This design was run with a modified .lib file in place of the original IHP SG13G2 PDK's. Gate delays, capacitances and power were changed (see the excerpt below), so these are not the results of the original IHP SG13G2. The PDK's .lef, .gds and wire RC files are unchanged.

==> src/rtl/race_sequencer.sv <==
// race_sequencer
//
// Frame-rate race flow controller sitting between the keyboard/collision
// logic and the player controller. Owns the race state machine together with
// the lives, fuel and distance scoreboard values. Every register advances only
// on clock edges where frame_start is high.
//
// Optional feature macro: PAUSE_EN
//   When defined, a pause_key input is added. A pause key edge in RACING
//   freezes the race in PAUSED (game_state 6), and a second edge resumes it.
//   When undefined, there is no pause_key port and game_state never reads 6.
//
// Ports
//   clk             system clock
//   reset           synchronous active-high reset; wins over frame_start
//   frame_start     one-cycle pulse per video frame
//   start_key       start/restart key level (edge detected per frame)
//   pause_key       pause key level (PAUSE_EN builds only)
//   crash           collision with car/wall, level
//   finish_line     collision with finish line, level
//   fuel_pickup     collision with fuel item, level
//   player_speed    current player speed, 0..512
//   game_state      0 IDLE,1 COUNTDOWN,2 RACING,3 CRASHED,4 FINISHED,
//                   5 GAME_OVER,6 PAUSED
//   player_enable   high only in RACING
//   countdown_digit digit shown during COUNTDOWN, else 0
//   lives           remaining lives
//   fuel            remaining fuel
//   distance        accumulated distance
//   win             high in FINISHED
//   game_over       high in GAME_OVER
//
// State table
//   state       | meaning
//   IDLE        | waiting for start key edge
//   COUNTDOWN   | 3-2-1 countdown, COUNTDOWN_STEP frames per digit
//   RACING      | player driving, distance/fuel accounting active
//   CRASHED     | crash animation, DEATH_FRAMES frames
//   FINISHED    | race won, waiting for start key edge
//   GAME_OVER   | lives or fuel exhausted, waiting for start key edge
//   PAUSED      | race frozen (PAUSE_EN builds only)

module race_sequencer #(
  parameter int          START_LIVES    = 3,
  parameter int          COUNTDOWN_STEP = 60,
  parameter int          DEATH_FRAMES   = 129,
  parameter int          FUEL_INIT      = 1000,
  parameter int          FUEL_STEP      = 30,
  parameter int          FUEL_BONUS     = 200,
  parameter logic [19:0] TRACK_LENGTH   = 20'd600000
) (
  input  logic       clk,
  input  logic       reset,
  input  logic       frame_start,
  input  logic       start_key,
`ifdef PAUSE_EN
  input  logic       pause_key,
`endif
  input  logic       crash,
  input  logic       finish_line,
  input  logic       fuel_pickup,
  input  logic [9:0] player_speed,
  output logic [2:0] game_state,
  output logic       player_enable,
  output logic [1:0] countdown_digit,
  output logic [1:0] lives,
  output logic [9:0] fuel,
  output logic [19:0] distance,
  output logic       win,
  output logic       game_over
);

  typedef enum logic [2:0] {
    S_IDLE      = 3'd0,
    S_COUNTDOWN = 3'd1,
    S_RACING    = 3'd2,
    S_CRASHED   = 3'd3,
    S_FINISHED  = 3'd4,
    S_GAME_OVER = 3'd5,
    S_PAUSED    = 3'd6
  } state_t;

  localparam int TIMER_MAX = (COUNTDOWN_STEP > DEATH_FRAMES) ? COUNTDOWN_STEP : DEATH_FRAMES;
  localparam int TIMER_W   = $clog2(TIMER_MAX + 1);
  localparam int BURN_W    = $clog2(FUEL_STEP + 1);

  // Timers count down from (period-1) to a terminal count of zero, which is
  // equivalent to an up-counter that wraps at period-1.
  localparam logic [TIMER_W-1:0] CD_LOAD    = TIMER_W'(COUNTDOWN_STEP - 1);
  localparam logic [TIMER_W-1:0] DEATH_LOAD = TIMER_W'(DEATH_FRAMES - 1);
  localparam logic [BURN_W-1:0]  BURN_LOAD  = BURN_W'(FUEL_STEP - 1);
  localparam logic [1:0]         LIVES_INIT = 2'(START_LIVES);
  localparam logic [9:0]         FUEL_LOAD  = 10'(FUEL_INIT);
  localparam logic [11:0]        BONUS      = 12'(FUEL_BONUS);

  state_t              state, state_next;
  logic                start_prev;
  logic                start_evt;
  logic [TIMER_W-1:0]  timer, timer_next;
  logic [BURN_W-1:0]   burn, burn_next;
  logic [1:0]          lives_next;
  logic [9:0]          fuel_next;
  logic [19:0]         dist_next;
  logic [1:0]          digit_next;

  // Racing datapath
  logic [20:0]         dist_sum;
  logic [19:0]         dist_sat;
  logic                moving;
  logic                fuel_dec;
  logic [BURN_W-1:0]   burn_adv;
  logic [11:0]         fuel_add;
  logic [11:0]         fuel_sub;
  logic [9:0]          fuel_clamped;

`ifdef PAUSE_EN
  logic                pause_prev;
  logic                pause_evt;
  assign pause_evt = pause_key & ~pause_prev;
`endif

  assign start_evt = start_key & ~start_prev;
  assign game_state = state;

  always_comb begin
    dist_sum = {1'b0, distance} + 21'(player_speed >> 4);
    dist_sat = (dist_sum >= {1'b0, TRACK_LENGTH}) ? TRACK_LENGTH : dist_sum[19:0];

    // Burn timer only runs while the car is moving.
    moving   = (player_speed != 10'd0);
    fuel_dec = 1'b0;
    burn_adv = burn;
    if (moving) begin
      if (burn == '0) begin
        burn_adv = BURN_LOAD;
        fuel_dec = 1'b1;
      end else begin
        burn_adv = burn - 1'b1;
      end
    end

    // Pickup and burn apply together; the sum is clamped to 0..1023.
    fuel_add = {2'b00, fuel} + (fuel_pickup ? BONUS : 12'd0);
    fuel_sub = (fuel_dec && (fuel_add != 12'd0)) ? fuel_add - 12'd1 : fuel_add;
    fuel_clamped = (fuel_sub > 12'd1023) ? 10'd1023 : fuel_sub[9:0];
  end

  always_comb begin
    state_next = state;
    timer_next = timer;
    burn_next  = burn;
    lives_next = lives;
    fuel_next  = fuel;
    dist_next  = distance;
    digit_next = countdown_digit;

    case (state)
      S_IDLE: begin
        if (start_evt) begin
          state_next = S_COUNTDOWN;
          lives_next = LIVES_INIT;
          fuel_next  = FUEL_LOAD;
          dist_next  = 20'd0;
          digit_next = 2'd3;
          timer_next = CD_LOAD;
          burn_next  = BURN_LOAD;
        end
      end

      S_COUNTDOWN: begin
        if (timer == '0) begin
          timer_next = CD_LOAD;
          if (countdown_digit > 2'd1) begin
            digit_next = countdown_digit - 2'd1;
          end else begin
            digit_next = 2'd0;
            burn_next  = BURN_LOAD;
            state_next = S_RACING;
          end
        end else begin
          timer_next = timer - 1'b1;
        end
      end

      S_RACING: begin
`ifdef PAUSE_EN
        if (pause_evt) begin
          state_next = S_PAUSED;
        end else
`endif
        if (crash) begin
          // Crash freezes distance and fuel on this frame.
          lives_next = (lives == 2'd0) ? 2'd0 : lives - 2'd1;
          timer_next = DEATH_LOAD;
          state_next = S_CRASHED;
        end else begin
          dist_next = dist_sat;
          fuel_next = fuel_clamped;
          burn_next = burn_adv;
          if (finish_line || (dist_sat == TRACK_LENGTH)) begin
            state_next = S_FINISHED;
          end else if (fuel_clamped == 10'd0) begin
            state_next = S_GAME_OVER;
          end
        end
      end

      S_CRASHED: begin
        if (timer == '0) begin
          burn_next  = BURN_LOAD;
          state_next = (lives == 2'd0) ? S_GAME_OVER : S_RACING;
        end else begin
          timer_next = timer - 1'b1;
        end
      end

      S_FINISHED, S_GAME_OVER: begin
        if (start_evt) begin
          state_next = S_IDLE;
        end
      end

`ifdef PAUSE_EN
      S_PAUSED: begin
        if (pause_evt) begin
          state_next = S_RACING;
        end
      end
`endif

      default: begin
        state_next = S_IDLE;
      end
    endcase
  end

  always_ff @(posedge clk) begin
    if (reset) begin
      state           <= S_IDLE;
      start_prev      <= 1'b0;
      timer           <= '0;
      burn            <= BURN_LOAD;
      lives           <= LIVES_INIT;
      fuel            <= FUEL_LOAD;
      distance        <= 20'd0;
      countdown_digit <= 2'd0;
      player_enable   <= 1'b0;
      win             <= 1'b0;
      game_over       <= 1'b0;
    end else if (frame_start) begin
      state           <= state_next;
      start_prev      <= start_key;
      timer           <= timer_next;
      burn            <= burn_next;
      lives           <= lives_next;
      fuel            <= fuel_next;
      distance        <= dist_next;
      countdown_digit <= digit_next;
      player_enable   <= (state_next == S_RACING);
      win             <= (state_next == S_FINISHED);
      game_over       <= (state_next == S_GAME_OVER);
    end
  end

`ifdef PAUSE_EN
  always_ff @(posedge clk) begin
    if (reset) begin
      pause_prev <= 1'b0;
    end else if (frame_start) begin
      pause_prev <= pause_key;
    end
  end
`endif

endmodule

==> config.mk <==
export PLATFORM = ihp-sg13g2
export DESIGN_NAME = race_sequencer
export DESIGN_NICKNAME = d
export VERILOG_FILES = /design/src/rtl/race_sequencer.sv
export SDC_FILE = /design/constraint.sdc
export NUM_CORES = 1
export LEC_CHECK = 0
export BUFFER_PORTS_ARGS = -buffer_cell sg13g2_buf_2
export CAP_MARGIN = 20
export CORE_MARGIN = 24
export CORE_UTILIZATION = 36
export DETAILED_ROUTE_END_ITERATION = 6
export HOLD_SLACK_MARGIN = 0.12
export LIB_FILES = /design/modified/sg13g2_stdcell_typ_1p20V_25C.lib
export SKIP_LAST_GASP = 1
export SLEW_MARGIN = 20
export SYNTH_ARGS = -nofsm -noshare
export SYNTH_HDL_FRONTEND = slang
export SYNTH_SLANG_ARGS = --single-unit
==> constraint.sdc <==
create_clock -name clk -period 1.52 [get_ports clk]
set_clock_uncertainty 0.1 [all_clocks]
set_input_delay 0.076 -clock clk [delete_from_list [all_inputs] [get_ports clk]]
set_output_delay 0.076 -clock clk [all_outputs]
set_load 0.02 [all_outputs]
==> ihp-sg13g2_excerpts/config.mk <==
# From ihp-sg13g2/config.mk (excerpt)
# The design's config.mk overrides what is set with ?=.
export DONT_USE_CELLS += \
sg13g2_lgcp_1 \
sg13g2_sighold \
sg13g2_slgcp_1 \
sg13g2_dfrbp_2
export IO_PLACER_V ?= Metal2
export IO_PLACER_H ?= Metal3
export CORE_MARGIN ?= 17.5
export PLACE_DENSITY ?= 0.65
export MIN_ROUTING_LAYER    ?= Metal2
export MAX_ROUTING_LAYER    ?= Metal5
==> ihp-sg13g2_excerpts/tech.lef <==
# From ihp-sg13g2/lef/sg13g2_tech.lef (excerpt)
LAYER Metal2
  TYPE ROUTING ;
  DIRECTION VERTICAL ;
  PITCH 0.48 ;
  WIDTH 0.20 ;
END Metal2
LAYER Metal3
  TYPE ROUTING ;
  DIRECTION HORIZONTAL ;
  PITCH 0.42 ;
  WIDTH 0.20 ;
END Metal3
LAYER Metal4
  TYPE ROUTING ;
  DIRECTION VERTICAL ;
  PITCH 0.48 ;
  WIDTH 0.20 ;
END Metal4
LAYER Metal5
  TYPE ROUTING ;
  DIRECTION HORIZONTAL ;
  PITCH 0.42 ;
  WIDTH 0.20 ;
END Metal5
# From ihp-sg13g2/lef/sg13g2_stdcell.lef (excerpt)
SITE CoreSite
  CLASS CORE ;
  SIZE 0.48 BY 3.78 ;
END CoreSite
==> ihp-sg13g2_excerpts/setRC.tcl <==
# From ihp-sg13g2/setRC.tcl (excerpt)
# Resistance in kohm and capacitance in pF, per um of wire. Final timing uses extracted values instead.
set_layer_rc -layer Metal2 -resistance 2.53519E-03 -capacitance 1.69121E-04
set_layer_rc -layer Metal3 -resistance 1.54329E-03 -capacitance 1.82832E-04
set_layer_rc -layer Metal4 -resistance 6.31424E-04 -capacitance 1.66454E-04
set_layer_rc -layer Metal5 -resistance 6.84051E-04 -capacitance 8.57431E-05
set_wire_rc -signal -resistance 2.07259E-03 -capacitance 1.73072E-04
set_wire_rc -clock -resistance 2.48603E-03 -capacitance 1.44812E-04
==> ihp-sg13g2_excerpts/modified/cells.lib <==
/* Modified .lib (not the original IHP SG13G2 values) */
/* An excerpt, not the whole library; the values are the modified ones that the flow read. It holds,
   for a selection of cell families, the type with the most total area after synthesis (run 1). Some
   cells of the worst setup path after layout (run 1) are included. Some of that path's arcs have
   their delay table, with only the index points near the path's slews and loads. Of an arc's
   conditions, only those that set its delay on the path are kept. Further tables are examples, with
   their first few index points only. Everything else is left out. */
/* /design/modified/sg13g2_stdcell_typ_1p20V_25C.lib (modified) */
library (sg13g2_stdcell_typ_1p20V_25C) {
  delay_model : table_lookup;
  capacitive_load_unit (1,pf);
  leakage_power_unit : "1pW";
  time_unit : "1ns";
  voltage_unit : "1V";
  nom_voltage : 1.2;
  power_lut_template (POWER_7x7ds1) {
    variable_1 : input_transition_time;
    variable_2 : total_output_net_capacitance;
  }
  lu_table_template (TIMING_DELAY_7x7ds1) {
    variable_1 : input_net_transition;
    variable_2 : total_output_net_capacitance;
  }
  power_lut_template (passive_POWER_7x1ds1) {
    variable_1 : input_transition_time;
  }
  cell (sg13g2_a21oi_1) {
    area : 9.072;
    cell_leakage_power : 135.083;
    pin (Y) {
      direction : "output";
      function : "!((A1*A2)+B1)";
      internal_power () {
        related_pin : "B1";
        rise_power (POWER_7x7ds1) {
          index_1 ("0.0186, 0.0966");
          index_2 ("0.001, 0.0234, 0.039");
          values ( \
            "0.00328512, 0.00394057, 0.00388011", \
            "0.00319805, 0.00357601, 0.00364637" \
          );
        }
      }
    }
    pin (A1) {
      direction : "input";
      capacitance : 0.00340573;
      rise_capacitance : 0.00337409;
      fall_capacitance : 0.00343737;
    }
    pin (A2) {
      direction : "input";
      capacitance : 0.00344592;
      rise_capacitance : 0.00349828;
      fall_capacitance : 0.00339357;
    }
    pin (B1) {
      direction : "input";
      capacitance : 0.00325247;
      rise_capacitance : 0.00333214;
      fall_capacitance : 0.0031728;
    }
  }
  cell (sg13g2_a221oi_1) {
    area : 14.5152;
    pin (Y) {
      direction : "output";
      function : "!((A1*A2)+(B1*B2)+C1)";
      timing () {
        related_pin : "B2";
        timing_sense : negative_unate;
        timing_type : combinational;
        when : "(A1 * !A2 * B1 * !C1)";
        cell_rise (TIMING_DELAY_7x7ds1) {
          index_1 ("0.0186, 0.0966");
          index_2 ("0.001, 0.0234");
          values ( \
            "0.100896, 0.288486", \
            "0.128091, 0.317335" \
          );
        }
      }
    }
    pin (A1) {
      direction : "input";
      capacitance : 0.0033522;
      rise_capacitance : 0.00332361;
      fall_capacitance : 0.00338079;
    }
    pin (A2) {
      direction : "input";
      capacitance : 0.00339279;
      rise_capacitance : 0.00344736;
      fall_capacitance : 0.00333823;
    }
    pin (B1) {
      direction : "input";
      capacitance : 0.00330472;
      rise_capacitance : 0.00329532;
      fall_capacitance : 0.00331412;
    }
    pin (B2) {
      direction : "input";
      capacitance : 0.00341327;
      rise_capacitance : 0.00348633;
      fall_capacitance : 0.00334021;
    }
    pin (C1) {
      direction : "input";
      capacitance : 0.00322717;
      rise_capacitance : 0.00331471;
      fall_capacitance : 0.00313963;
    }
  }
  cell (sg13g2_and2_1) {
    area : 9.072;
    cell_leakage_power : 136.234;
    pin (X) {
      direction : "output";
      function : "(A*B)";
    }
    pin (A) {
      direction : "input";
      capacitance : 0.00277139;
      rise_capacitance : 0.00277336;
      fall_capacitance : 0.00276941;
    }
    pin (B) {
      direction : "input";
      capacitance : 0.00276437;
      rise_capacitance : 0.00282256;
      fall_capacitance : 0.00270619;
    }
  }
  cell (sg13g2_and2_2) {
    area : 10.8864;
    pin (X) {
      direction : "output";
      function : "(A*B)";
      timing () {
        related_pin : "B";
        timing_sense : positive_unate;
        timing_type : combinational;
        cell_fall (TIMING_DELAY_7x7ds1) {
          index_1 ("0.0186, 0.0966");
          index_2 ("0.001, 0.0468, 0.078");
          values ( \
            "0.0722621, 0.134996, 0.169467", \
            "0.110722, 0.174297, 0.208803" \
          );
        }
      }
    }
    pin (A) {
      direction : "input";
      capacitance : 0.00276712;
      rise_capacitance : 0.00277148;
      fall_capacitance : 0.00276275;
    }
    pin (B) {
      direction : "input";
      capacitance : 0.00278301;
      rise_capacitance : 0.00284644;
      fall_capacitance : 0.00271958;
    }
  }
  cell (sg13g2_buf_1) {
    area : 7.2576;
    cell_leakage_power : 188.642;
    pin (X) {
      direction : "output";
      function : "A";
    }
    pin (A) {
      direction : "input";
      capacitance : 0.00224076;
      rise_capacitance : 0.0022698;
      fall_capacitance : 0.00221171;
    }
  }
  cell (sg13g2_buf_8) {
    area : 23.5872;
    pin (X) {
      direction : "output";
      function : "A";
      timing () {
        related_pin : "A";
        timing_sense : positive_unate;
        timing_type : combinational;
        cell_rise (TIMING_DELAY_7x7ds1) {
          index_1 ("0.0186, 0.0966");
          index_2 ("0.001, 0.1872");
          values ( \
            "0.0541943, 0.12485", \
            "0.0908681, 0.162664" \
          );
        }
      }
    }
    pin (A) {
      direction : "input";
      capacitance : 0.00848012;
      rise_capacitance : 0.00862176;
      fall_capacitance : 0.00833849;
    }
  }
  cell (sg13g2_dfrbpq_1) {
    area : 48.9888;
    cell_leakage_power : 484.99;
    pin (Q) {
      direction : "output";
      function : "IQ";
    }
    pin (CLK) {
      direction : "input";
      capacitance : 0.00218805;
      rise_capacitance : 0.00234579;
      fall_capacitance : 0.00200402;
      internal_power () {
        rise_power (passive_POWER_7x1ds1) {
          index_1 ("0.0186, 0.0966");
          values ( \
            "0.0132562, 0.0127926" \
          );
        }
      }
    }
    pin (D) {
      direction : "input";
      capacitance : 0.0011215;
      rise_capacitance : 0.00111353;
      fall_capacitance : 0.00112948;
    }
    pin (RESET_B) {
      direction : "input";
      capacitance : 0.00401846;
      rise_capacitance : 0.00402631;
      fall_capacitance : 0.00401192;
    }
    ff (IQ,IQN) {
      clear : "RESET_B'";
      clocked_on : "CLK";
      next_state : "D";
    }
  }
  cell (sg13g2_dfrbpq_2) {
    area : 50.8032;
    pin (Q) {
      direction : "output";
      function : "IQ";
      timing () {
        related_pin : "CLK";
        timing_sense : non_unate;
        timing_type : rising_edge;
        cell_fall (TIMING_DELAY_7x7ds1) {
          index_1 ("0.0186, 0.0966");
          index_2 ("0.001, 0.0468, 0.078");
          values ( \
            "0.126765, 0.174168, 0.200813", \
            "0.155323, 0.202672, 0.229346" \
          );
        }
      }
    }
    pin (CLK) {
      direction : "input";
      capacitance : 0.00219546;
      rise_capacitance : 0.00235347;
      fall_capacitance : 0.00201111;
    }
    pin (D) {
      direction : "input";
      capacitance : 0.00112439;
      rise_capacitance : 0.00111653;
      fall_capacitance : 0.00113226;
    }
    pin (RESET_B) {
      direction : "input";
      capacitance : 0.00405327;
      rise_capacitance : 0.00406145;
      fall_capacitance : 0.00404645;
    }
    ff (IQ,IQN) {
      clear : "RESET_B'";
      clocked_on : "CLK";
      next_state : "D";
    }
  }
  cell (sg13g2_inv_1) {
    area : 5.4432;
    cell_leakage_power : 74.9738;
    pin (Y) {
      direction : "output";
      function : "!(A)";
      timing () {
        related_pin : "A";
        timing_sense : negative_unate;
        timing_type : combinational;
        cell_rise (TIMING_DELAY_7x7ds1) {
          index_1 ("0.0186, 0.0966, 0.174");
          index_2 ("0.001, 0.0234, 0.039");
          values ( \
            "0.0226212, 0.0933866, 0.140951", \
            "0.0438167, 0.140117, 0.189576", \
            "0.0544052, 0.177133, 0.232361" \
          );
        }
      }
    }
    pin (A) {
      direction : "input";
      capacitance : 0.00306817;
      rise_capacitance : 0.00312354;
      fall_capacitance : 0.00301281;
    }
  }
  cell (sg13g2_nand2_1) {
    area : 7.2576;
    cell_leakage_power : 115.369;
    pin (Y) {
      direction : "output";
      function : "!(A*B)";
      timing () {
        related_pin : "A";
        timing_sense : negative_unate;
        timing_type : combinational;
        cell_rise (TIMING_DELAY_7x7ds1) {
          index_1 ("0.0186, 0.0966");
          index_2 ("0.001, 0.0234, 0.039");
          values ( \
            "0.022718, 0.0868603, 0.130096", \
            "0.0437056, 0.129513, 0.174291" \
          );
        }
      }
    }
    pin (A) {
      direction : "input";
      capacitance : 0.0031168;
      rise_capacitance : 0.00316185;
      fall_capacitance : 0.00307176;
    }
    pin (B) {
      direction : "input";
      capacitance : 0.00321637;
      rise_capacitance : 0.00334371;
      fall_capacitance : 0.00308902;
    }
  }
  cell (sg13g2_nor3_1) {
    area : 9.072;
    cell_leakage_power : 98.8875;
    pin (Y) {
      direction : "output";
      function : "!(A+B+C)";
    }
    pin (A) {
      direction : "input";
      capacitance : 0.00273999;
      rise_capacitance : 0.00270282;
      fall_capacitance : 0.00277716;
    }
    pin (B) {
      direction : "input";
      capacitance : 0.00275026;
      rise_capacitance : 0.00274151;
      fall_capacitance : 0.00275901;
    }
    pin (C) {
      direction : "input";
      capacitance : 0.00263787;
      rise_capacitance : 0.00270832;
      fall_capacitance : 0.00256742;
    }
  }
  cell (sg13g2_nor4_2) {
    area : 21.7728;
    pin (Y) {
      direction : "output";
      function : "!(A+B+C+D)";
      timing () {
        related_pin : "B";
        timing_sense : negative_unate;
        timing_type : combinational;
        cell_rise (TIMING_DELAY_7x7ds1) {
          index_1 ("0.0186, 0.0966, 0.174");
          index_2 ("0.001, 0.0468, 0.078");
          values ( \
            "0.10853, 0.388833, 0.577037", \
            "0.134407, 0.416066, 0.604647", \
            "0.15125, 0.437725, 0.626704" \
          );
        }
      }
    }
    pin (A) {
      direction : "input";
      capacitance : 0.00524058;
      rise_capacitance : 0.00518004;
      fall_capacitance : 0.00530111;
    }
    pin (B) {
      direction : "input";
      capacitance : 0.00520262;
      rise_capacitance : 0.00518683;
      fall_capacitance : 0.00521839;
    }
    pin (C) {
      direction : "input";
      capacitance : 0.00516157;
      rise_capacitance : 0.00518714;
      fall_capacitance : 0.00513601;
    }
    pin (D) {
      direction : "input";
      capacitance : 0.00503591;
      rise_capacitance : 0.005204;
      fall_capacitance : 0.00486783;
    }
  }
  cell (sg13g2_o21ai_1) {
    area : 9.072;
    cell_leakage_power : 174.763;
    pin (Y) {
      direction : "output";
      function : "!((A1+A2)*B1)";
      timing () {
        related_pin : "A1";
        timing_sense : negative_unate;
        timing_type : combinational;
        cell_rise (TIMING_DELAY_7x7ds1) {
          index_1 ("0.0186, 0.0966, 0.174");
          index_2 ("0.001, 0.0234");
          values ( \
            "0.0875624, 0.292951", \
            "0.124906, 0.335402", \
            "0.149188, 0.371732" \
          );
        }
      }
      internal_power () {
        related_pin : "B1";
        rise_power (POWER_7x7ds1) {
          index_1 ("0.0186, 0.0966");
          index_2 ("0.001, 0.0234, 0.039");
          values ( \
            "0.00191602, 0.00249704, 0.00248842", \
            "0.0017425, 0.00223001, 0.0022741" \
          );
        }
      }
    }
    pin (A1) {
      direction : "input";
      capacitance : 0.00273096;
      rise_capacitance : 0.00280599;
      fall_capacitance : 0.00265593;
    }
    pin (A2) {
      direction : "input";
      capacitance : 0.00270589;
      rise_capacitance : 0.00285731;
      fall_capacitance : 0.00255446;
    }
    pin (B1) {
      direction : "input";
      capacitance : 0.0025998;
      rise_capacitance : 0.00267269;
      fall_capacitance : 0.00252691;
    }
  }
  cell (sg13g2_or3_1) {
    area : 12.7008;
    cell_leakage_power : 225.558;
    pin (X) {
      direction : "output";
      function : "(A+B+C)";
      timing () {
        related_pin : "A";
        timing_sense : positive_unate;
        timing_type : combinational;
        cell_rise (TIMING_DELAY_7x7ds1) {
          index_1 ("0.0186, 0.0966");
          index_2 ("0.001, 0.0234, 0.039");
          values ( \
            "0.0581008, 0.118977, 0.158316", \
            "0.0948978, 0.156129, 0.195432" \
          );
        }
      }
    }
    pin (A) {
      direction : "input";
      capacitance : 0.00267206;
      rise_capacitance : 0.00268295;
      fall_capacitance : 0.00266117;
    }
    pin (B) {
      direction : "input";
      capacitance : 0.00260346;
      rise_capacitance : 0.00264131;
      fall_capacitance : 0.00256561;
    }
    pin (C) {
      direction : "input";
      capacitance : 0.00247517;
      rise_capacitance : 0.00257437;
      fall_capacitance : 0.00237598;
    }
  }
  cell (sg13g2_tiehi) {
    area : 7.2576;
    cell_leakage_power : 69.0987;
    pin (L_HI) {
      direction : "output";
      function : "1";
    }
  }
  cell (sg13g2_xnor2_1) {
    area : 14.5152;
    cell_leakage_power : 354.476;
    pin (Y) {
      direction : "output";
      function : "!(A^B)";
      timing () {
        related_pin : "A";
        timing_sense : non_unate;
        timing_type : combinational;
        cell_rise (TIMING_DELAY_7x7ds1) {
          index_1 ("0.0186, 0.0966, 0.174");
          index_2 ("0.001, 0.0234");
          values ( \
            "0.0429729, 0.147268", \
            "0.0647309, 0.172681", \
            "0.0782473, 0.19463" \
          );
        }
      }
    }
    pin (A) {
      direction : "input";
      capacitance : 0.00539692;
      rise_capacitance : 0.00542878;
      fall_capacitance : 0.00536506;
    }
    pin (B) {
      direction : "input";
      capacitance : 0.00488478;
      rise_capacitance : 0.00490523;
      fall_capacitance : 0.00486433;
    }
  }
}
The following results are with the modified .lib, not the original.
## Use of the excerpt's cells after synthesis (run 1)

Instances and area:

| cell | count | total area (µm²) |
|---|---|---|
| dfrbpq_1 | 54 | 2645.4 |
| o21ai_1 | 60 | 544.3 |
| a21oi_1 | 57 | 517.1 |
| nor3_1 | 36 | 326.6 |
| nand2_1 | 42 | 304.8 |
| and2_1 | 18 | 163.3 |
| a221oi_1 | 11 | 159.7 |
| buf_1 | 22 | 159.7 |
| inv_1 | 24 | 130.6 |
| nor4_2 | 6 | 130.6 |
| or3_1 | 6 | 76.2 |
| buf_8 | 2 | 47.2 |
| xnor2_1 | 2 | 29.0 |
| tiehi | 1 | 7.3 |
| other types (22) | 186 | 1882.9 |
| total | 527 | 7124.7 |

## Cell delays on the worst setup path of the routed design (run 1)

Loads are pin plus wire capacitance. Wire resistance can move a delay away from a plain table lookup.

- Path type: reg2reg
- Launch clock arrival: 0.1696 ns

Arc by arc:

| cell | arc | edges | wire delay to the input (ns) | input transition (ns) | fanout | load capacitance (pF) | cell delay (ns) |
|---|---|---|---|---|---|---|---|
| dfrbpq_2 | CLK to Q | rise to fall | 0.0000 | 0.0280 | 3 | 0.0161 | 0.1458 |
| buf_2 | A to X | fall to fall | 0.0001 | 0.0286 | 2 | 0.0102 | 0.0757 |
| a22oi_1 | B2 to Y | fall to rise | 0.0001 | 0.0275 | 2 | 0.0130 | 0.1158 |
| nor2_2 | A to Y | rise to fall | 0.0001 | 0.1352 | 2 | 0.0088 | 0.0748 |
| a221oi_1 | B2 to Y | fall to rise | 0.0001 | 0.0463 | 2 | 0.0109 | 0.1933 |
| buf_2 | A to X | rise to rise | 0.0002 | 0.1848 | 2 | 0.0113 | 0.1325 |
| a21o_2 | A1 to X | rise to rise | 0.0001 | 0.0393 | 3 | 0.0191 | 0.1192 |
| buf_2 | A to X | rise to rise | 0.0004 | 0.0516 | 1 | 0.0116 | 0.0854 |
| buf_8 | A to X | rise to rise | 0.0002 | 0.0343 | 2 | 0.0234 | 0.0700 |
| buf_16 | A to X | rise to rise | 0.0003 | 0.0246 | 3 | 0.0367 | 0.0638 |
| nor3_2 | C to Y | rise to fall | 0.0007 | 0.0223 | 2 | 0.0072 | 0.0308 |
| and2_2 | B to X | fall to fall | 0.0001 | 0.0401 | 3 | 0.0113 | 0.0970 |
| and4_1 | D to X | fall to fall | 0.0001 | 0.0316 | 1 | 0.0059 | 0.0924 |
| nor4_2 | B to Y | fall to rise | 0.0000 | 0.0308 | 1 | 0.0044 | 0.1332 |

- Arrival time: 1.6016 ns
- Required time: 1.4825 ns
- Slack: -0.1191 ns

The following results are with the modified .lib, not the original.
==> results of run 1 <==
## per-stage QoR
step	hold WS, ps	setup TNS, ps	power (W)	setup WS, ps	area (um2)
floorplan	73.0	0	0.00273	0.0490	7510
global placement	131	-23.4	0.00289	-12.6	8530
detailed placement	146	-430	0.00290	-74.1	8530
CTS	152	-8.64	0.00381	-8.64	8960
global route	172	-4550	0.00396	-203	9500
finish	147	-1620	0.00382	-119	9500
## cell usage after synthesis (3+ instances only)
master and n:
nor4_1 5, nor3_2 4, nand2b_1 11, a21o_1 11, nor2_1 39, dfrbpq_1 54, and4_1 3, nor4_2 6
and3_1 4, nand3_1 24, nor3_1 36, nand4_1 7, buf_4 5, nand3b_1 10, or2_1 7, inv_1 24
and2_1 18, a21oi_1 57, buf_1 22, nor2b_1 17, nand2_2 4, or3_1 6, a221oi_1 11, or4_1 3
buf_2 11, nand2_1 42, nor2_2 3, o21ai_1 60, a22oi_1 12
## layer usage
layer	vias to the layer above	global-route usage	part of all wire
Metal5	-	0	0.0018
Metal2	2081	0.163	0.53
Metal4	3	0.000372	0.054
Metal1	2326	-	-
Metal3	163	0.0990	0.41
## final cells by class
cell class | instances | area [um2]
inverters | 24 | 131
flip-flops and latches | 54 | 2660
tie cells | 54 | 392
clock buffers | 11 | 227
fillers | 1199 | 9630
repair buffers | 210 | 1910
multi-input cells | 408 | 4190
## sequential cells by signal (all words and copies together) (netlist names)
register / flops
fuel: 10
burn: 5
countdown_digit: 2
game_state: 3
lives: 2
game_over: 1
timer: 8
player_enable: 1
win: 1
start_prev: 1
distance: 20
## cells by family (layout without fill, tap and decap cells)
group | after synthesis | after routing | synth area share
flops | 54 | 54 | 0.371
buf+inv | 64 | 245 | 0.0716
compound gates | 154 | 154 | 0.215
simple gates | 250 | 250 | 0.333
other cells | 1 | 54 | 0.00102
xor+xnor | 4 | 4 | 0.00815
## worst paths after layout
kind | startpoint | endpoint | slack, ps | cells after the start
setup / recovery | distance[1] | distance[10] | -120 | 13
hold reg to reg | timer[4] | timer[4] | 150 | 2
hold / removal | timer[4] | timer[4] | 150 | 2
setup reg to reg | distance[1] | distance[10] | -120 | 13
## power groups by stage
| stage | logic (W) | clock network [W] | registers (W) |
|---|---|---|---|
| 2_1_floorplan | 0.000348 | 0 | 0.00238 |
| 3_3_place_gp | 0.000519 | 0 | 0.00237 |
| 3_5_place_dp | 0.000528 | 0 | 0.00237 |
| 4_1_cts | 0.000547 | 0.000913 | 0.00235 |
| 5_1_grt | 0.000642 | 0.000959 | 0.00235 |
| 6_report | 0.000588 | 0.000883 | 0.00235 |
## what timing repair did
action | 4_1_cts | 5_1_grt
hold endpoints to repair | 13 | 0
hold buffers | 6 | 0
gates resized for setup | 12 | 61
pin swaps | 18 | 64
endpoints found under the setup margin | 11 | 46
setup buffers | 8 | 26
## critical path: stages (launching register included)
cell and delay (ps):
dfrbpq_2 150, buf_2 80, a22oi_1 120, nor2_2 70
a221oi_1 190, buf_2 130, a21o_2 120, buf_2 90
buf_8 70, buf_16 60, nor3_2 30, and2_2 100
and4_1 90, nor4_2 130
==> results.md, run 1 <==
- Rel. slew slack: 0.882
- Critical path launch point type: flip-flop
- Comb power frac: 0.154
- Nets: 778
- Post-Syn Area: 7130 um2
- Core area: 19100 um2
- Wire per inst: 23.7 um
- RSZ-0062 raised after global routing: true
- Routed vias/inst: 6.01
- Tap cells: 0
- Pins over their fanout limit: 0
- Power per cell area: 402 nW/um2
- Gr ovfl total: 0
- DP Cell Count: 711
- Initial core utilization: 0.372
- Final Hold Viols: 0
- Slew @ Worst Pin: 295 ps
- Synth area leader: dfrbpq_1
- Tcrit/Tclk final: 1.08
- 1st-pass router iterations: 5
- Vias in the first global route: 4343
- CTS Root Buffer Type: buf_8
- P_sw: 0.000662 W
- Non-filler cells, final: 761
- Initial antenna violation count: 0
- Yosys reg bits: 54
- Count of final max-slew check failures: 0
- Final wirelength: 18000 um
- Crit path required time: 1480 ps
- Vias: 4573
- Synth Flop Type: dfrbpq_1
- Commonest non-fill, non-tap cell in the layout: buf_1
- H-tree Lvls: 3
- Post-route ant nets: 0
- Peak VDD IR: 5340 uV
- Chip width: 189 um
- Fin util: 0.497
- Warning count from the yosys run: 1
- DRT iter0 DRCs: 261
- Share of layout cells above drive strength 1: 0.229
- Synth Instances: 527
- First-pass GRT wire length: 27100 um
- P_leak: 779 nW
- Cell variety after synth: 36
- CTS Buf Count: 9
- Maximum number of pins on one net before global-route repair: 9
- Boundary pin count: 57
- Setup WS post-layout: -119 ps
- CP max FO: 3
- GRT Util Overall: 0.0638
- Synth area leaders: dfrbpq_1 (37%), o21ai_1 (7.6%), a21oi_1 (7.3%), nor3_1 (4.6%), nand2_1 (4.3%)
- WL Metal2: 9610 um
- Sequential power share: 0.615
- Worst-Skew Late Latency: 170 ps
- Crit path DAT: 1600 ps
- Metal3 wire len: 7400 um
- Metal4 WL post-DR: 969 um
- CTS tree: built
- Status: complete, but fails checks
- Failing checks: negative setup slack
- Switching fraction of total power: 0.173
- # diodes: 0
- Sink Count: 54
- Clk pwr share: 0.231
- Die Y: 189 um
- CTS clk-pin slew, worst paths: 30 ps
- Deepest clock path buffer count: 2
- Endpoint class of the critical path: flip-flop
- Yosys top cell area share: 0.371
- Placer Congestion: 0.509
- Final setup violation count: 28
- Commonest non-fill, non-tap cells in the layout: buf_1 (108), buf_2 (90), o21ai_1 (60), tiehi (54)
- Final Critical Period: 1640 ps
- Max Clk Rate: 610 MHz
- DRC: 0
- Hold WC Path Type: flip-flop to flip-flop
- Kind of critical path: flip-flop to flip-flop
- Standard-cell rows: 36
- Max-cap violations: 0
- PortBufs: 56
- DP HPWL: 13600 um
- Post-synthesis sequential area ratio: 0.371
- Syn_area_per_cell: 13.5 um2
- Pint: 0.00316 W
- Die area: 35600 um2
- Area growth syn-to-layout: 33.4%
(Power assumes the default switching activity.)
==> run 2: changes to the inputs <==
--- a/config.mk
+++ b/config.mk
@@ -9,9 +9,12 @@
 export CAP_MARGIN = 20
 export CORE_MARGIN = 24
 export CORE_UTILIZATION = 36
+export CTS_BUF_LIST = sg13g2_buf_8
 export DETAILED_ROUTE_END_ITERATION = 6
+export GPL_TIMING_DRIVEN = 1
 export HOLD_SLACK_MARGIN = 0.12
 export LIB_FILES = /design/modified/sg13g2_stdcell_typ_1p20V_25C.lib
+export RECOVER_POWER = 100
 export SKIP_LAST_GASP = 1
 export SLEW_MARGIN = 20
 export SYNTH_ARGS = -nofsm -noshare
The following results are with the modified .lib, not the original.
==> results.md, run 2 (same netlist as run 1, synthesis figures left out) <==
- Count of final max-slew check failures: 0 (unchanged)
- Fill cell count: 1200 (+0.083%)
- Routed vias/inst: 6.01 (about the same)
- Wire per inst: 23.7 um (about the same)
- Worst-Skew Late Latency: 170 ps (about the same)
- Comb power frac: 0.154 (about the same)
- H-tree Lvls: 3 (unchanged)
- Chip width: 189 um (unchanged)
- DRC: 0 (unchanged)
- Kind of critical path: flip-flop to flip-flop
- Non-filler cells, final: 761 (unchanged)
- Commonest non-fill, non-tap cells in the layout: buf_1 (108), buf_2 (88), o21ai_1 (60), tiehi (54)
- Nets: 778 (unchanged)
- Vias in the first global route: 4343 (unchanged)
- Pint: 0.00315 W (-0.39%)
- DP HPWL: 13600 um (unchanged)
- Final Critical Period: 1640 ps (-0.973 ps)
- Gr ovfl total: 0 (unchanged)
- Sink Count: 54 (unchanged)
- Failing checks: negative setup slack
- Pins over their fanout limit: 0 (unchanged)
- P_sw: 0.000664 W (+0.31%)
- Largest Register: distance
- Standard-cell rows: 36 (unchanged)
- CP max FO: 3 (unchanged)
- Tap cells: 0 (unchanged)
- Post-route ant nets: 0 (unchanged)
- Crit path DAT: 1600 ps (about the same)
- Tcrit/Tclk final: 1.08 (about the same)
- Largest regs: distance: 20 flops, fuel: 10 flops, timer: 8 flops
- P_leak: 779 nW (about the same)
- Final Hold Viols: 0 (unchanged)
- CTS Buf Count: 9 (unchanged)
- Critical path launch point type: flip-flop
- DRT iter0 DRCs: 261 (unchanged)
- Power per cell area: 402 nW/um2 (-0.19%)
- CP cell instances: buf_2 -> a22oi_1 -> nor2_2 -> a221oi_1 -> buf_2 -> a21o_2 -> buf_2 -> buf_8 -> buf_16 -> nor3_2 -> and2_2 -> and4_1 -> nor4_2
- Max reg flops: 20 (unchanged)
- DP Cell Count: 711 (unchanged)
- First-pass GRT wire length: 27100 um (unchanged)
- Initial core utilization: 0.372 (unchanged)
- Initial antenna violation count: 0 (unchanged)
- Die Y: 189 um (unchanged)
- GRT Util Overall: 0.0638 (unchanged)
- Final wirelength: 18000 um (about the same)
- Core area: 19100 um2 (unchanged)
- Peak VDD IR: 4370 uV (-18%)
- 1st-pass router iterations: 6 (+1)
- CP max stage delay: 190 ps (about the same)
- Boundary pin count: 57 (unchanged)
- CTS Root Buffer Type: buf_8
- Slew @ Worst Pin: 295 ps (-0.00358 ps)
- Maximum number of pins on one net before global-route repair: 9 (unchanged)
- Deepest clock path buffer count: 2 (unchanged)
- Share of layout cells above drive strength 1: 0.226 (-0.00263)
- Placer Congestion: 0.509 (unchanged)
- CP Buf/Inv Count: 5 (unchanged)
- Setup WS post-layout: -118 ps (+0.973 ps)
- RSZ-0062 raised after global routing: true
- Cell mode on critical path: buf_2
- PortBufs: 56 (unchanged)
- Rel. slew slack: 0.882 (about the same)
- Final setup violation count: 28 (unchanged)
- Top delay family on crit path: buffers and inverters
- Endpoint class of the critical path: flip-flop
- Crit path max-delay cell type: a221oi_1
- Die area: 35600 um2 (unchanged)
- Hold WC Path Type: flip-flop to flip-flop
- Crit path required time: 1480 ps (about the same)
- Status: complete, but fails checks
- # diodes: 0 (unchanged)
- Fin util: 0.496 (about the same)
- Max-cap violations: 0 (unchanged)
- Sequential power share: 0.617 (+0.002)
- Vias: 4577 (+0.087%)
- Switching fraction of total power: 0.174 (+0.000998)
- Area growth syn-to-layout: 33.3% (about the same)
- Clk pwr share: 0.229 (-0.002)
- Commonest non-fill, non-tap cell in the layout: buf_1
- CTS clk-pin slew, worst paths: 30 ps (about the same)
- CTS tree: built
- Max Clk Rate: 610 MHz (about the same)
run 2: worst paths after layout:
| kind | from | endpoint | slack [ps] | cells past startpoint |
|---|---|---|---|---|
| setup / recovery | distance[1] | distance[10] | -120 | 13 |
| hold reg to reg | timer[4] | timer[4] | 150 | 2 |
| hold / removal | timer[4] | timer[4] | 150 | 2 |
| setup reg to reg | distance[1] | distance[10] | -120 | 13 |
run 2: power by group through the flow:
stage | clock network, W | registers (W) | logic [W]
2_1_floorplan | 0 | 0.00238 | 0.000348
3_3_place_gp | 0 | 0.00237 | 0.000519
3_5_place_dp | 0 | 0.00237 | 0.000528
4_1_cts | 0.000903 | 0.00235 | 0.000547
5_1_grt | 0.000949 | 0.00235 | 0.000642
6_report | 0.000873 | 0.00235 | 0.000588
run 2: final cells by class:
class,count,area [um2],area share
clock buffers,9,212,0.0224
clock inverters,2,10.9,0.00115
inverters,24,131,0.0138
multi-input cells,408,4190,0.441
flip-flops and latches,54,2660,0.280
tie cells,54,392,0.0413
repair buffers,210,1900,0.200
run 2: tightest hold or removal path, cell delays in order, from the launching register on:
cell      delay [ps]
dfrbpq_1         140
a21oi_1           50
nor2b_1           30
run 2: metal layers:
layer   wire (um)  vias to the layer above  track usage
Metal5         32                        -            0
Metal2       9620                     2085        0.163
Metal1          -                     2326            -
Metal4        960                        3     0.000372
Metal3       7400                      163       0.0990
run 2: repair_timing:
item / in CTS / in global routing
gates resized for setup: 12 / 61
setup endpoints to repair: 11 / 46
hold buffers: 6 / 0
setup buffers: 8 / 26
hold endpoints to repair: 13 / 0
pin swaps: 18 / 64
run 2: metrics by stage:
stage | instance area, um2 | total power (W) | TNS, ps | hold WS, ps | setup slack, ps
global placement | 8530 | 0.00289 | -23.4 | 131 | -12.6
detailed placement | 8530 | 0.00290 | -430 | 146 | -74.1
floorplan | 7510 | 0.00273 | 0 | 73.0 | 0.0490
global route | 9500 | 0.00394 | -4550 | 172 | -203
finish | 9500 | 0.00381 | -1610 | 147 | -118
CTS | 8960 | 0.00380 | -8.64 | 152 | -8.64
==> run 3: changes to the inputs <==
--- a/config.mk
+++ b/config.mk
@@ -14,6 +14,8 @@
 export GPL_TIMING_DRIVEN = 1
 export HOLD_SLACK_MARGIN = 0.12
 export LIB_FILES = /design/modified/sg13g2_stdcell_typ_1p20V_25C.lib
+export MAX_ROUTING_LAYER = Metal4
+export PLACE_DENSITY_LB_ADDON = 0.25
 export RECOVER_POWER = 100
 export SKIP_LAST_GASP = 1
 export SLEW_MARGIN = 20
The following results are with the modified .lib, not the original.
==> results.md, run 3 (same netlist as run 1, synthesis figures left out) <==
- DP Cell Count: 714 (+0.42%)
- RSZ-0062 raised after global routing: true
- Power per cell area: 408 nW/um2 (+1.7%)
- Max reg flops: 20 (unchanged)
- CTS clk-pin slew, worst paths: 30 ps (about the same)
- Final Critical Period: 1570 ps (-67.2 ps)
- Initial core utilization: 0.372 (unchanged)
- Hold Slack: 140 ps (-7.19 ps)
- Worst-Skew Late Latency: 170 ps (about the same)
- Crit path max-delay cell type: o21ai_1
- CTS Buf Count: 9 (unchanged)
- Initial antenna violation count: 0 (unchanged)
- Share of layout cells above drive strength 1: 0.175 (-0.0514)
- Final wirelength: 17400 um (-3.2%)
- Crit path required time: 1490 ps (about the same)
- First-pass GRT wire length: 26900 um (-0.53%)
- # diodes: 0 (unchanged)
- H-tree Lvls: 3 (unchanged)
- Max Clk Rate: 637 MHz (+4.3%)
- Maximum number of pins on one net before global-route repair: 9 (unchanged)
- Crit path DAT: 1540 ps (-60 ps)
- Kind of critical path: flip-flop to flip-flop
- Vias: 4420 (-3.4%)
- Final setup violation count: 6 (-79%)
- DRC: 0 (unchanged)
- CP max FO: 6 (+3)
- Non-filler cells, final: 756 (-0.66%)
- Commonest non-fill, non-tap cells in the layout: buf_1 (136), o21ai_1 (60), tiehi (54), buf_2 (54), a21oi_1 (52)
- Rel. slew slack: 0.893 (+0.0108)
- CTS tree: built
- DRT iter0 DRCs: 257 (-1.5%)
- Critical path launch point type: flip-flop
- Gr ovfl total: 0 (unchanged)
- Hold WC Path Type: flip-flop to flip-flop
- Nets: 773 (-0.64%)
- Max-cap violations: 0 (unchanged)
- Fin util: 0.485 (-0.0108)
- Setup WS post-layout: -50.9 ps (+67.2 ps)
- Standard-cell rows: 36 (unchanged)
- Routed vias/inst: 5.85 (-2.8%)
- Tcrit/Tclk final: 1.03 (-0.0442)
- Top delay family on crit path: simple AND/OR/NAND/NOR gates
- Wire per inst: 23.1 um (-2.6%)
- CTS Root Buffer Type: buf_8
- CP Buf/Inv Count: 3 (-2)
- Commonest non-fill, non-tap cell in the layout: buf_1
- Core area: 19100 um2 (unchanged)
- PortBufs: 56 (unchanged)
- Pins over their fanout limit: 0 (unchanged)
- Post-route ant nets: 0 (unchanged)
- GRT Util Overall: 0.0879 (+0.0242)
- Tap cells: 0 (unchanged)
- Die Y: 189 um (unchanged)
- Slew @ Worst Pin: 268 ps (-27.0 ps)
- Fill cell count: 1182 (-1.5%)
- Count of final max-slew check failures: 0 (unchanged)
- CP max stage delay: 190 ps (about the same)
- P_leak: 791 nW (+1.5%)
- CP cell instances: buf_2 -> or3_1 -> a21oi_2 -> buf_1 -> a21oi_1 -> nor4_2 -> nor4_2 -> and2_1 -> o21ai_1 -> buf_1 -> a21oi_1
- Endpoint class of the critical path: flip-flop
- Largest regs: distance: 20 flops, fuel: 10 flops, timer: 8 flops
- Sink Count: 54 (unchanged)
- Die area: 35600 um2 (unchanged)
- Status: complete, but fails checks
- Vias in the first global route: 4336 (-0.16%)
- Largest Register: distance
- Total power draw: 0.00379 W (-0.51%)
- DP HPWL: 13600 um (+0.44%)
- Placer Congestion: 0.609 (+20%)
- Deepest clock path buffer count: 2 (unchanged)
- 1st-pass router iterations: 4 (-2)
- Area growth syn-to-layout: 30.4%
- Setup TNS: -125 ps (+1490 ps)
- Final Hold Viols: 0 (unchanged)
- Chip width: 189 um (unchanged)
- Failing checks: negative setup slack
- Peak VDD IR: 9490 uV (+120%)
- Boundary pin count: 57 (unchanged)
==> run 3: cell types whose count changed in the layout (fill, tap and decap cells not counted), sizes merged <==
cell,previous run,this run
buf,213,208
==> run 3: timing repair <==
item,CTS,global route
setup endpoints to repair,11,45
hold buffers,6,0
endpoints found under the hold margin,12,0
gates resized for setup,6,49
pin swaps,4,50
setup buffers,1,25
==> run 3: tightest hold or removal path, stage by stage, from the launching register on <==
cell      delay (ps)
dfrbpq_1         140
a21oi_1           40
nor2b_1           30
==> run 3: worst paths after layout <==
kind	from	endpoint	slack, ps	depth (start not counted)
max	fuel[3]	game_state[2]	-50	11
min	timer[4]	timer[4]	140	2
max reg2reg	fuel[3]	game_state[2]	-50	11
min reg2reg	timer[4]	timer[4]	140	2
==> run 3: report_power, final <==
part           switching, W  total, W  internal [W]
Sequential        0.0000272   0.00235       0.00233
Combinational      0.000293  0.000579      0.000285
Clock              0.000328  0.000862      0.000533
==> run 3: layout make-up <==
type                            instances  area (um2)  share of cell area
Inverter                               24         131              0.0141
Clock inverter                          2        10.9             0.00117
Sequential cell                        54        2660               0.286
Tie cell                               54         392              0.0422
Multi-Input combinational cell        408        4130               0.445
Timing Repair Buffer                  205        1750               0.188
Clock buffer                            9         212              0.0229
==> run 3: through the flow <==
| stage | area (um2) | worst slack, ps |
|---|---|---|
| global placement | 8550 | -33.5 |
| CTS | 8920 | -25.0 |
| floorplan | 7510 | 0.0490 |
| global route | 9290 | -142 |
| detailed placement | 8550 | -73.6 |
| finish | 9290 | -50.9 |
==> run 3: per-layer routing <==
| layer | vias to the layer above | routed length, um | GRT usage |
|---|---|---|---|
| Metal3 | 124 | 7030 | 0.0942 |
| Metal2 | 1978 | 9820 | 0.168 |
| Metal1 | 2318 | - | - |
| Metal5 | - | 0 | - |
| Metal4 | 0 | 590 | 0 |
